## src/rtl/picorisc_fetch_pkg.sv

```systemverilog
// Shared types and constants for the picoRISC instruction-fetch stage.
// fetch_state_t is exported so the FSM state can be observed from outside the block.
package picorisc_fetch_pkg;

  typedef enum logic [1:0] {
    IDLE  = 2'd0,
    REQ   = 2'd1,
    WAIT  = 2'd2,
    ISSUE = 2'd3
  } fetch_state_t;

  localparam int OPC_W = 6;

  // Must stay identical to `NOP in opcodes.svh.
  localparam logic [OPC_W-1:0] OPC_NOP = 6'b111111;

  // While no instruction is live, the decoder must see NOP instead of stale bits.
  function automatic logic [OPC_W-1:0] opcode_gate(input logic live,
                                                   input logic [OPC_W-1:0] field);
    return live ? field : OPC_NOP;
  endfunction

endpackage

```

## src/rtl/pc_next_calc.sv

```systemverilog
// Next-PC selection for the fetch stage.
// Priority is absolute branch, then relative branch, then increment.
module pc_next_calc #(
  parameter int PSIZE = 8
) (
  input  logic [PSIZE-1:0] pc,
  input  logic [PSIZE-1:0] field,
  input  logic             incr,
  input  logic             absbranch,
  input  logic             relbranch,
  output logic [PSIZE-1:0] next_pc,
  output logic             take
);

  logic [PSIZE-1:0] rel_target;
  logic [PSIZE-1:0] inc_target;

  // Adding a sign-extended PSIZE-bit offset and keeping PSIZE bits gives
  // the same result as a plain PSIZE-bit add, so no extension is needed.
  assign rel_target = pc + field;
  assign inc_target = pc + PSIZE'(1);

  assign take = incr | absbranch | relbranch;

  always_comb begin
    next_pc = pc;
    if (absbranch) begin
      next_pc = field;
    end else if (relbranch) begin
      next_pc = rel_target;
    end else if (incr) begin
      next_pc = inc_target;
    end
  end

endmodule

```

## src/rtl/pc_fetch.sv

```systemverilog
// picoRISC fetch stage: holds the PC, fetches from program memory and
// presents the instruction to the decoder, counting retired instructions.
module pc_fetch
  import picorisc_fetch_pkg::*;
#(
  parameter int PSIZE = 8,
  parameter int ISIZE = 20,
  parameter int CNT_W = 16
) (
  input  logic             clk,
  input  logic             reset,
  output logic             imem_req,
  output logic [PSIZE-1:0] imem_addr,
  input  logic [ISIZE-1:0] imem_rdata,
  input  logic             imem_valid,
  input  logic             pc_incr,
  input  logic             pc_absbranch,
  input  logic             pc_relbranch,
  output logic [ISIZE-1:0] instr,
  output logic             instr_valid,
  output logic [5:0]       opcode,
  output logic [PSIZE-1:0] pc,
  output logic [CNT_W-1:0] retired,
  output fetch_state_t     dbg_state
);

  // Handshake: imem_req is a one-cycle pulse with imem_addr; memory answers
  // with imem_valid/imem_rdata any later cycle, and only WAIT accepts it.
  // Downstream, instr_valid is the offer; any PC control high in ISSUE is
  // the decoder's acceptance, all low is a stall that freezes the stage.

  fetch_state_t     state_q, state_d;
  logic [PSIZE-1:0] pc_q;
  logic [ISIZE-1:0] instr_q;
  logic [CNT_W-1:0] retired_q;
  logic             capture;
  logic             advance;
  logic             take;
  logic [PSIZE-1:0] next_pc;
  logic             in_issue;

  assign in_issue = (state_q == ISSUE);

  pc_next_calc #(
    .PSIZE(PSIZE)
  ) u_next (
    .pc        (pc_q),
    .field     (instr_q[PSIZE-1:0]),
    .incr      (pc_incr),
    .absbranch (pc_absbranch),
    .relbranch (pc_relbranch),
    .next_pc   (next_pc),
    .take      (take)
  );

  always_comb begin
    state_d  = state_q;
    imem_req = 1'b0;
    capture  = 1'b0;
    advance  = 1'b0;
    case (state_q)
      IDLE: state_d = REQ;
      REQ: begin
        imem_req = 1'b1;
        state_d  = WAIT;
      end
      WAIT: begin
        if (imem_valid) begin
          capture = 1'b1;
          state_d = ISSUE;
        end
      end
      ISSUE: begin
        if (take) begin
          advance = 1'b1;
          state_d = REQ;
        end
      end
      default: state_d = IDLE;
    endcase
  end

  always_ff @(posedge clk or posedge reset) begin
    if (reset) begin
      state_q   <= IDLE;
      pc_q      <= '0;
      instr_q   <= {OPC_NOP, {(ISIZE-OPC_W){1'b0}}};
      retired_q <= '0;
    end else begin
      state_q <= state_d;
      if (capture) begin
        instr_q <= imem_rdata;
      end
      if (advance) begin
        pc_q      <= next_pc;
        retired_q <= retired_q + CNT_W'(1);
      end
    end
  end

  assign imem_addr   = pc_q;
  assign pc          = pc_q;
  assign instr       = instr_q;
  assign instr_valid = in_issue;
  assign opcode      = opcode_gate(in_issue, instr_q[ISIZE-1 -: OPC_W]);
  assign retired     = retired_q;
  assign dbg_state   = state_q;

endmodule
```

## config.mk

```make
export PLATFORM = asap7
export DESIGN_NAME = pc_fetch
export DESIGN_NICKNAME = d
export VERILOG_FILES = /design/src/rtl/picorisc_fetch_pkg.sv /design/src/rtl/pc_next_calc.sv /design/src/rtl/pc_fetch.sv
export SDC_FILE = /design/constraint.sdc
export NUM_CORES = 1
export LEC_CHECK = 0
export ABC_AREA = 0
export BUFFER_PORTS_ARGS = -buffer_cell BUFx2_ASAP7_75t_R
export CORE_AREA = 1.2 1.2 10.2 10.4
export CORNER = TC
export CTS_CLUSTER_SIZE = 20
export DETAILED_ROUTE_END_ITERATION = 7
export DIE_AREA = 0 0 11.4 11.6
export PLACE_DENSITY = 0.77
export RECOVER_POWER = 50
export SLEW_MARGIN = 40
export SYNTH_ARGS = -nofsm -noshare
export SYNTH_HDL_FRONTEND = slang
export SYNTH_SLANG_ARGS = --single-unit
```

## constraint.sdc

```tcl
# times in ps, capacitances in fF
create_clock -name clk -period 590 [get_ports clk]
set_input_delay 118 -clock clk [delete_from_list [all_inputs] [get_ports clk]]
set_output_delay 118 -clock clk [all_outputs]
set_load 0.5 [all_outputs]
```

# Word level (Yosys, flattened, before mapping)

Cells that the tools add are included.

Add/sub/neg operators: 3
Eq/ne operators: 5
Multiplexer cells: 12
Bitwise logic cells: 2
Reduce and logical (&&, ||, !) cells: 4

Operators by type and width:

| kind                                                             | count |
|---|---|
| 8-bit 2-to-1 mux                                                 | 3 |
| 16-bit by 1-bit adder with 16-bit output (second input constant) | 1 |
| 8-bit by 1-bit adder with 8-bit output (second input constant)   | 1 |
| 8-bit adder                                                      | 1 |
| 2-bit one-hot mux with 4 select lines                            | 1 |
| 6-bit 2-to-1 mux                                                 | 1 |
| 1-bit 2-to-1 mux                                                 | 5 |
| 2-bit == test (second input constant)                            | 2 |
| 2-bit 2-to-1 mux                                                 | 2 |
| 2-bit inequality test (second input constant)                    | 2 |
| 2-bit AND reduction                                              | 2 |
| 3-bit nonzero test                                               | 1 |
| 2-bit by 1-bit == test with 1-bit output (second input constant) | 1 |
| 2-bit zero test                                                  | 1 |
| 1-bit OR                                                         | 2 |

Flip-flop bits (word level): 46
Input port bits: 26

# Logic depth before layout (Yosys ltp)

Gate-level depths: netlist (run 1).

Depth after elaboration: 5
Gate-level depth with buffers: 12
Depth with buffers taken out: 11

# Cells and area by module

Synthesis (run 1) repeated with hierarchy kept, for this count alone.

Cells, all modules: 337
Area total of the unflattened synthesis: 44.104 um^2

By module, submodules not included:

| module       | times used | cells each | area an instance (um^2) | sequential area each (um^2) |
|---|---|---|---|---|
| pc_fetch     | 1          | 218        | 31.945                  | 17.438 |
| pc_next_calc | 1          | 119        | 12.160                  | 0.000 |

# Least setup slack after synthesis (run 1)

OpenSTA, ideal clock, no wires.

Path kind: input-to-reg
From: input port pc_relbranch
To: register pc_q[6], in the netlist imem_addr[6]
Library setup time: 21.2 ps
Data arrival time: 445.0 ps
Required time: 568.8 ps
Setup slack: 123.8 ps
Cell stages on the path: 12
Buffers on the path: 2
Cell sequence: BUFx2 > BUFx2 > NAND2x1 > FAx1 > INVx1 > AND2x2 > OAI22x1 > AO32x1 > AO21x1 > OR4x1 > AOI211x1 > AO221x1

Word-level cells in the longest chain between the ends: 4
Elaborated cells on any way between the ends: 7
Classes of those cells: mux (4); bitwise (1); reduce/logical (2)

RTL lines:

| what                          | RTL line           | text |
|---|---|---|
| start, declared               | pc_fetch.sv:18     | `input logic pc_relbranch,` |
| 1-bit OR                      | pc_next_calc.sv:23 | `assign take = incr \| absbranch \| relbranch;` |
| 1-bit 2-to-1 mux              | pc_fetch.sv:74     | `if (take) begin` |
| 1-bit 2-to-1 mux              | pc_fetch.sv:61     | `case (state_q)` |
| 2-bit AND reduction (no line) | -                  |  |
| end signal, assigned          | pc_fetch.sv:95     | `pc_q <= next_pc;` |
| end, declared                 | pc_fetch.sv:33     | `logic [PSIZE-1:0] pc_q;` |

Several ways; a longest one is shown, not always the timed one.
A chain may end at the register's enable or synchronous reset.

# Worst setup path in the final report (run 1)

From: input port pc_relbranch
To: register retired_q[15], in the netlist retired[15]

Word-level cells in the longest chain between the ends: 3

RTL lines:

| what                 | RTL line           | text |
|---|---|---|
| 1-bit OR             | pc_next_calc.sv:23 |  |
| 1-bit 2-to-1 mux     | pc_fetch.sv:74     |  |
| 1-bit 2-to-1 mux     | pc_fetch.sv:61     |  |
| end signal, assigned | pc_fetch.sv:96     | `retired_q <= retired_q + CNT_W'(1);` |
| end, declared        | pc_fetch.sv:35     | `logic [CNT_W-1:0] retired_q;` |

Every way passes these cells.

==> results of run 1 <==
[sequential cells by signal, indices dropped and copies added, names as in the netlist]
signal,flops
instr,20
imem_addr,8
retired,16
dbg_state,2
[final timing paths]
| path | start | to | slack [ps] | cells past startpoint |
|---|---|---|---|---|
| max in group asynchronous | reset | instr[19] | 279 | 2 |
| min in group asynchronous | reset | retired[3] | 162 | 2 |
| min reg2reg | retired[15] | retired[15] | 65 | 2 |
| max reg2reg | dbg_state[1] | retired[15] | 147 | 8 |
| max | pc_relbranch | retired[15] | 145 | 9 |
| min | retired[15] | retired[15] | 65 | 2 |
[worst max-delay path, stage by stage]
cell	delay, ps
BUFx2_ASAP7_75t_R	48
OR3x2_ASAP7_75t_R	35
NAND2x1_ASAP7_75t_R	12
OR5x1_ASAP7_75t_R	65
OR3x1_ASAP7_75t_R	41
OR5x1_ASAP7_75t_R	55
OR4x1_ASAP7_75t_R	48
OR3x1_ASAP7_75t_R	37
XNOR2x1_ASAP7_75t_R	14
[layer usage]
layer	wire length [um]	global-route usage [%]	vias to the layer above
M1	-	-	1242
M2	327	17.6	1776
M3	413	15.2	215
M4	103	3.47	45
M5	41	2.38	0
M6	0	0	0
M7	0	0	-
[stage by stage]
stage	hold WS, ps	area, um^2	total power, mW	worst slack [ps]
5_1_grt	67.5	51.4	0.591	135
2_1_floorplan	64.6	44.2	0.454	124
4_1_cts	65.0	51.5	0.569	148
3_3_place_gp	66.4	50.8	0.521	95.9
3_5_place_dp	66.6	50.9	0.526	90.6
6_report	64.9	51.4	0.566	145
[layout make-up]
class | instances | area (um^2)
clock buffers | 6 | 0.539
tie cells | 46 | 2.01
inverters | 54 | 2.36
well taps | 66 | 1.92
flip-flops and latches | 46 | 17.4
multi-input cells | 201 | 20.6
fillers | 445 | 28.0
clock inverters | 1 | 0.0729
repair buffers | 89 | 6.49
[layout by cell type, fill, tap and decap left out]
| master | n |
|---|---|
| BUFx8_ASAP7_75t_R | 1 |
| AND4x1_ASAP7_75t_R | 1 |
| OR4x1_ASAP7_75t_R | 6 |
| AOI211x1_ASAP7_75t_R | 3 |
| OAI21x1_ASAP7_75t_R | 7 |
| FAx1_ASAP7_75t_R | 1 |
| AND2x2_ASAP7_75t_R | 13 |
| OAI22x1_ASAP7_75t_R | 1 |
| AO21x1_ASAP7_75t_R | 23 |
| TIEHIx1_ASAP7_75t_R | 46 |
| DFFASRHQNx1_ASAP7_75t_R | 46 |
| INVx3_ASAP7_75t_R | 1 |
| XNOR2x2_ASAP7_75t_R | 12 |
| OA21x2_ASAP7_75t_R | 36 |
| OA31x2_ASAP7_75t_R | 1 |
| NAND2x1_ASAP7_75t_R | 37 |
| AO32x1_ASAP7_75t_R | 5 |
| BUFx2_ASAP7_75t_R | 94 |
| OR3x2_ASAP7_75t_R | 1 |
| OA211x2_ASAP7_75t_R | 4 |
| NOR2x1_ASAP7_75t_R | 12 |
| AO221x1_ASAP7_75t_R | 2 |
| OR5x1_ASAP7_75t_R | 2 |
| AND3x1_ASAP7_75t_R | 12 |
| OA33x2_ASAP7_75t_R | 1 |
| OR3x1_ASAP7_75t_R | 14 |
| OR2x2_ASAP7_75t_R | 2 |
| INVx1_ASAP7_75t_R | 54 |
| AOI21x1_ASAP7_75t_R | 4 |
| XNOR2x1_ASAP7_75t_R | 1 |
[kinds of logic (layout without fill, tap and decap cells)]
family                   Yosys count  count (layout)  share of synthesized area [%]
adder cells (fa/ha/maj)            1               1                          0.483
buffers and inverters             79             150                           9.91
flip-flops                        46              46                           41.3
XOR/XNOR                          13              13                           4.97
other                              1              46                          0.104
AND/OR/NAND/NOR                  100             100                           21.1
AO/OA/AOI/OAI                     87              87                           22.1
[power breakdown]
group | internal, mW | total (mW) | switching (mW) | leakage (nW)
logic | 0.178 | 0.329 | 0.151 | 26.0
registers | 0.142 | 0.193 | 0.0513 | 8.31
clock network | 0.0151 | 0.0443 | 0.0292 | 0.657
==> Flow_metrics.wiki, run 1 <==
{| class="wikitable"
! Metric !! Value
|-
| All-layer global routing usage || under 10%
|-
| Initial Util || around 53%
|-
| Area growth syn-to-layout || 21.7%
|-
| Horizontal die dimension || between 10 and 15 um
|-
| Detailed-route vias per instance || 6.44
|-
| Nets || 470
|-
| Die footprint || 132 um^2
|-
| Fin Setup TNS || 0 ps
|-
| Cell types with the largest area share after synthesis || DFFASRHQNx1_ASAP7_75t_R 41%, OA21x2_ASAP7_75t_R 8.7%, NAND2x1_ASAP7_75t_R 7.7%
|-
| Worst endpoint data arrival time || 481 ps
|-
| Number of placed cells counting well taps || 502
|-
| Fraction of final layout cells sized beyond drive strength 1 || 37.5%
|-
| Netlist cell types || 28
|-
| Time the final worst path needs with I/O delays and setup || 445 ps
|-
| Number of max-capacitance violations reported || 0
|-
| Cts bufs inserted || 5
|-
| Insertion delay of the later-clocked pin in the worst-skew pair || between 50 and 60 ps
|-
| First-pass GRT wire length || 1.41 mm
|-
| H-tree depth || 2
|-
| Leakage power figure || 34.9 nW
|-
| Synth cell count leaders || 54 x INVx1_ASAP7_75t_R, 46 x DFFASRHQNx1_ASAP7_75t_R, 37 x NAND2x1_ASAP7_75t_R
|-
| Antenna Cells || 0
|-
| Dominant cell type by area after synthesis || DFFASRHQNx1_ASAP7_75t_R
|-
| Seq/Total Area, Yosys || slightly above 40%
|-
| PwrDens || 11,000 nW/um^2
|-
| Post-CTS sizing || 0
|-
| Sort of element at the end of the critical path || flip-flop
|-
| Number of buffers inserted by hold repair at cts || 0
|-
| # rows || 33
|-
| Relative max-transition margin || -30.0%
|-
| Vias in the first global route || 2,976
|-
| Most numerous cell in the Yosys netlist || INVx1_ASAP7_75t_R
|-
| Routed wire length per instance || 1.74 um
|-
| HPWL after detailed placement || about 680 um
|-
| Unrepaired setup endpoints after global routing || no
|-
| Largest net degree at the start of global routing || 47
|-
| Maximum operating frequency || 2250 MHz
|-
| Number of top-level pins || a little under 90
|-
| Number of warnings printed during yosys synthesis || 1
|-
| Nature of the critical path startpoint || input port
|-
| Initial detailed-routing violation count || ~110
|-
| Number of flip-flops and latches in the synthesized netlist || 46
|-
| Worst setup path class || input port to flip-flop
|-
| Endpoint required time on the critical path || 626 ps
|-
| Final Wtd Congestion || 0.571
|-
| # port buffers || 87
|-
| Avg Synthesized Cell Area || 0.129 um^2
|-
| Max-slew violation count || 47
|-
| TritonCTS Sinks || 46
|-
| Syn Inst Count || around 330
|-
| CTS Root Cell || BUFx2_ASAP7_75t_R
|-
| Worst clock skew || between 5 and 6 ps
|-
| Final setup violating endpoints || 0
|-
| Cell Area, Synth || 42.2 um^2
|-
| Biggest fanout along the worst timing path || 25
|-
| Util after Layout || approximately two thirds
|-
| Final-report hold violation count || 0
|-
| Core Region || between 70 and 80 um^2
|-
| Top_reg_cell synth || DFFASRHQNx1_ASAP7_75t_R
|-
| Async set-or-reset flop fraction in the synthesized netlist || 100%
|-
| Remaining number of nets flagged by the antenna check after routing || 0
|-
| Violated checks || max-slew violations
|-
| GRT overflow || 0
|-
| Final period utilization || 75.4%
|-
| Number of buffers inserted to repair setup after CTS || 0
|-
| Transition at the pin with the smallest max-transition slack || 416 ps
|-
| Drt pass-1 iters || 4
|-
| Number of standard cells in the layout, taps in and fillers out || 509
|-
| Portion of synthesized cell area occupied by the leading cell type || 41.3%
|-
| Worst min path class || flip-flop to flip-flop
|-
| Total number of vias || 3,278
|-
| DRC errors left || 0
|-
| Run status || finished, violations left
|-
| CTS tree || built
|-
| Maximum resistive drop on vdd || 0.00314 V
|-
| Wirelength, routed || between 800 and 900 um
|-
| Vertical extent of the die || 11.6 um
|-
| Buffer depth of the longest clock path || 2
|-
| Clock slew at the register clock pins of the worst setup and hold paths || 39 ps
|}
No activity file was read; power rests on OpenSTA's default activity.
==> inputs of run 2 (changes only) <==
==> constraint.sdc (replaced) <==
# times in ps, capacitances in fF
create_clock -name clk -period 450 [get_ports clk]
set_input_delay 90 -clock clk [delete_from_list [all_inputs] [get_ports clk]]
set_output_delay 90 -clock clk [all_outputs]
set_load 0.5 [all_outputs]
==> Flow_metrics.wiki, run 2 (synthesis gave the netlist of run 1 again) <==
{| class="wikitable"
! Metric !! Value
|-
| Cts bufs inserted || 5
|-
| All-layer global routing usage || 7.93%
|-
| Fraction of final layout cells sized beyond drive strength 1 || 38.4%
|-
| Clock slew at the register clock pins of the worst setup and hold paths || 46 ps
|-
| Transition at the pin with the smallest max-transition slack || 165 ps
|-
| GRT overflow || 0
|-
| Detailed-route vias per instance || 6.44
|-
| Endpoint required time on the critical path || a little under 500 ps
|-
| Total number of vias || 3,321
|-
| Leakage power figure || 36.0 nW
|-
| Worst min path class || input port to flip-flop
|-
| Internal reg-to-reg setup slack || about 53 ps
|-
| Maximum resistive drop on vdd || 0.00387 V
|-
| Buffer depth of the longest clock path || 2
|-
| Run status || complete, no violations
|-
| Worst Hold Launch || imem_rdata[12]
|-
| Number of max-capacitance violations reported || 0
|-
| Routed wire length per instance || approximately 1.7 um
|-
| Wirelength, routed || slightly below 900 um
|-
| Critical-path cell list || INVx1, NAND2x1, FAx1, INVx1, AND2x2, OAI22x1, AO32x1, AO21x1, OR4x1, AOI211x1, AO221x1
|-
| HPWL after detailed placement || between 600 and 700 um
|-
| M3 WL || 408 um
|-
| Insertion delay of the later-clocked pin in the worst-skew pair || 57 ps
|-
| Unrepaired setup endpoints after global routing || no
|-
| Initial detailed-routing violation count || 92
|-
| Sort of element at the end of the critical path || flip-flop
|-
| Drt pass-1 iters || 4
|-
| # rows || 33
|-
| Number of buffers inserted to repair setup after CTS || 0
|-
| Worst endpoint data arrival time || between 400 and 500 ps
|-
| Max-slew violation count || 0
|-
| TritonCTS Sinks || 46
|-
| Worst clock skew || 6.58 ps
|-
| PwrDens || 14,500 nW/um^2
|-
| Final period utilization || 88.2%
|-
| Vias in the first global route || 3,072
|-
| Hold-critical path depth || 2
|-
| Post-CTS sizing || 0
|-
| Time the final worst path needs with I/O delays and setup || 397 ps
|-
| Number of top-level pins || 88
|-
| Fin Setup TNS || 0 ps
|-
| First-pass GRT wire length || 1.42 mm
|-
| Largest net degree at the start of global routing || 31
|-
| Crit path top cell by count || INVx1_ASAP7_75t_R
|-
| Area growth syn-to-layout || 23.4%
|-
| Util after Layout || 65.6%
|-
| Reg-to-Reg End || imem_addr[6]
|-
| Relative max-transition margin || slightly below 50%
|-
| Hold endpoint || instr[12]
|-
| Maximum operating frequency || 2520 MHz
|-
| Most common cell after layout, fill and taps aside || BUFx2_ASAP7_75t_R
|-
| Final-report hold violation count || 0
|-
| Nets || about 480
|-
| # port buffers || 87
|-
| R2R cell count || 11
|-
| Final worst slack || roughly 53 ps
|-
| Final Wtd Congestion || between 0.5 and 0.6
|-
| Horizontal die dimension || approximately 11 um
|-
| Nature of the critical path startpoint || flip-flop
|-
| Number of buffers inserted by hold repair at cts || 0
|-
| Slowest library cell on the worst path || DFFASRHQNx1_ASAP7_75t_R
|-
| Biggest fanout along the worst timing path || 5
|-
| Die footprint || 132 um^2
|-
| Final setup violating endpoints || 0
|-
| Worst setup path class || flip-flop to flip-flop
|-
| Remaining number of nets flagged by the antenna check after routing || 0
|-
| DR WL M4 || 112 um
|-
| DRT M2 WL || 315 um
|-
| H-tree depth || 2
|-
| CTS tree || built
|-
| Initial Util || 53.2%
|-
| CTS Root Cell || BUFx2_ASAP7_75t_R
|-
| Vertical extent of the die || 11.6 um
|-
| Startpoint of the most critical register-to-register path || instr[1]
|-
| Biggest cell delay along the critical path || between 80 and 90 ps
|-
| Largest register FFs || 20
|-
| DRC errors left || 0
|-
| Worst path bufs/invs || 2
|-
| Top Family by Delay on Critical Path || compound AO/OA/AOI/OAI gates
|-
| Top library cells by usage in the layout, fill and taps aside || 96 x BUFx2_ASAP7_75t_R, 54 x INVx1_ASAP7_75t_R, 46 x DFFASRHQNx1_ASAP7_75t_R, 46 x TIEHIx1_ASAP7_75t_R, 37 x NAND2x1_ASAP7_75t_R
|-
| Core Region || ~79 um^2
|-
| Antenna Cells || 0
|-
| Worst setup slack before clock tree synthesis || 34.0 ps
|}
run 2: changes by cell type in the layout (fill, tap and decap cells not counted):
cell,change
INVx6_ASAP7_75t_R,+1
BUFx8_ASAP7_75t_R,-1
BUFx3_ASAP7_75t_R,+3
BUFx6f_ASAP7_75t_R,+1
BUFx10_ASAP7_75t_R,+1
BUFx2_ASAP7_75t_R,+2
run 2: worst max-delay path by stage:
| stage | cells past startpoint | startpoint | to |
|---|---|---|---|
| 4_1_cts | 11 | instr[1] | imem_addr[6] |
| 3_5_place_dp | 9 | pc_relbranch | retired[15] |
| 3_3_place_gp | 9 | pc_relbranch | retired[15] |
| 6_report | 11 | instr[1] | imem_addr[6] |
| 5_1_grt | 11 | instr[1] | imem_addr[6] |
| 2_1_floorplan | 12 | pc_relbranch | imem_addr[6] |
run 2: through the flow:
step | instances | power (mW) | hold WS (ps) | instance area, um^2
floorplan | 372 | 0.595 | 64.6 | 44.2
global placement | 508 | 0.690 | 66.1 | 51.4
detailed placement | 508 | 0.696 | 66.3 | 51.4
CTS | 516 | 0.758 | 39.5 | 52.2
global route | 516 | 0.787 | 41.3 | 52.1
finish | 516 | 0.753 | 45.4 | 52.1
run 2: metal layers:
layer | global-route usage (%) | up-vias | share of wire, %
M7 | 0 | - | 0
M6 | 0 | 0 | 0
M5 | 2.13 | 0 | 4.0
M4 | 3.65 | 44 | 13
M3 | 15.4 | 245 | 47
M2 | 17.7 | 1778 | 36
M1 | - | 1254 | -
run 2: layout make-up:
class,count,area (um^2)
clock buffer,6,0.569
clock inverter,2,0.190
fill,449,27.3
inverter,54,2.36
multi-input combinational,201,20.6
sequential,46,17.4
tap,66,1.92
tie,46,2.01
timing repair buffer,95,7.04
run 2: power by group:
part	leakage [nW]	internal [mW]	switching, mW
logic	26.8	0.238	0.198
clock network	0.878	0.0233	0.0415
registers	8.31	0.186	0.0669
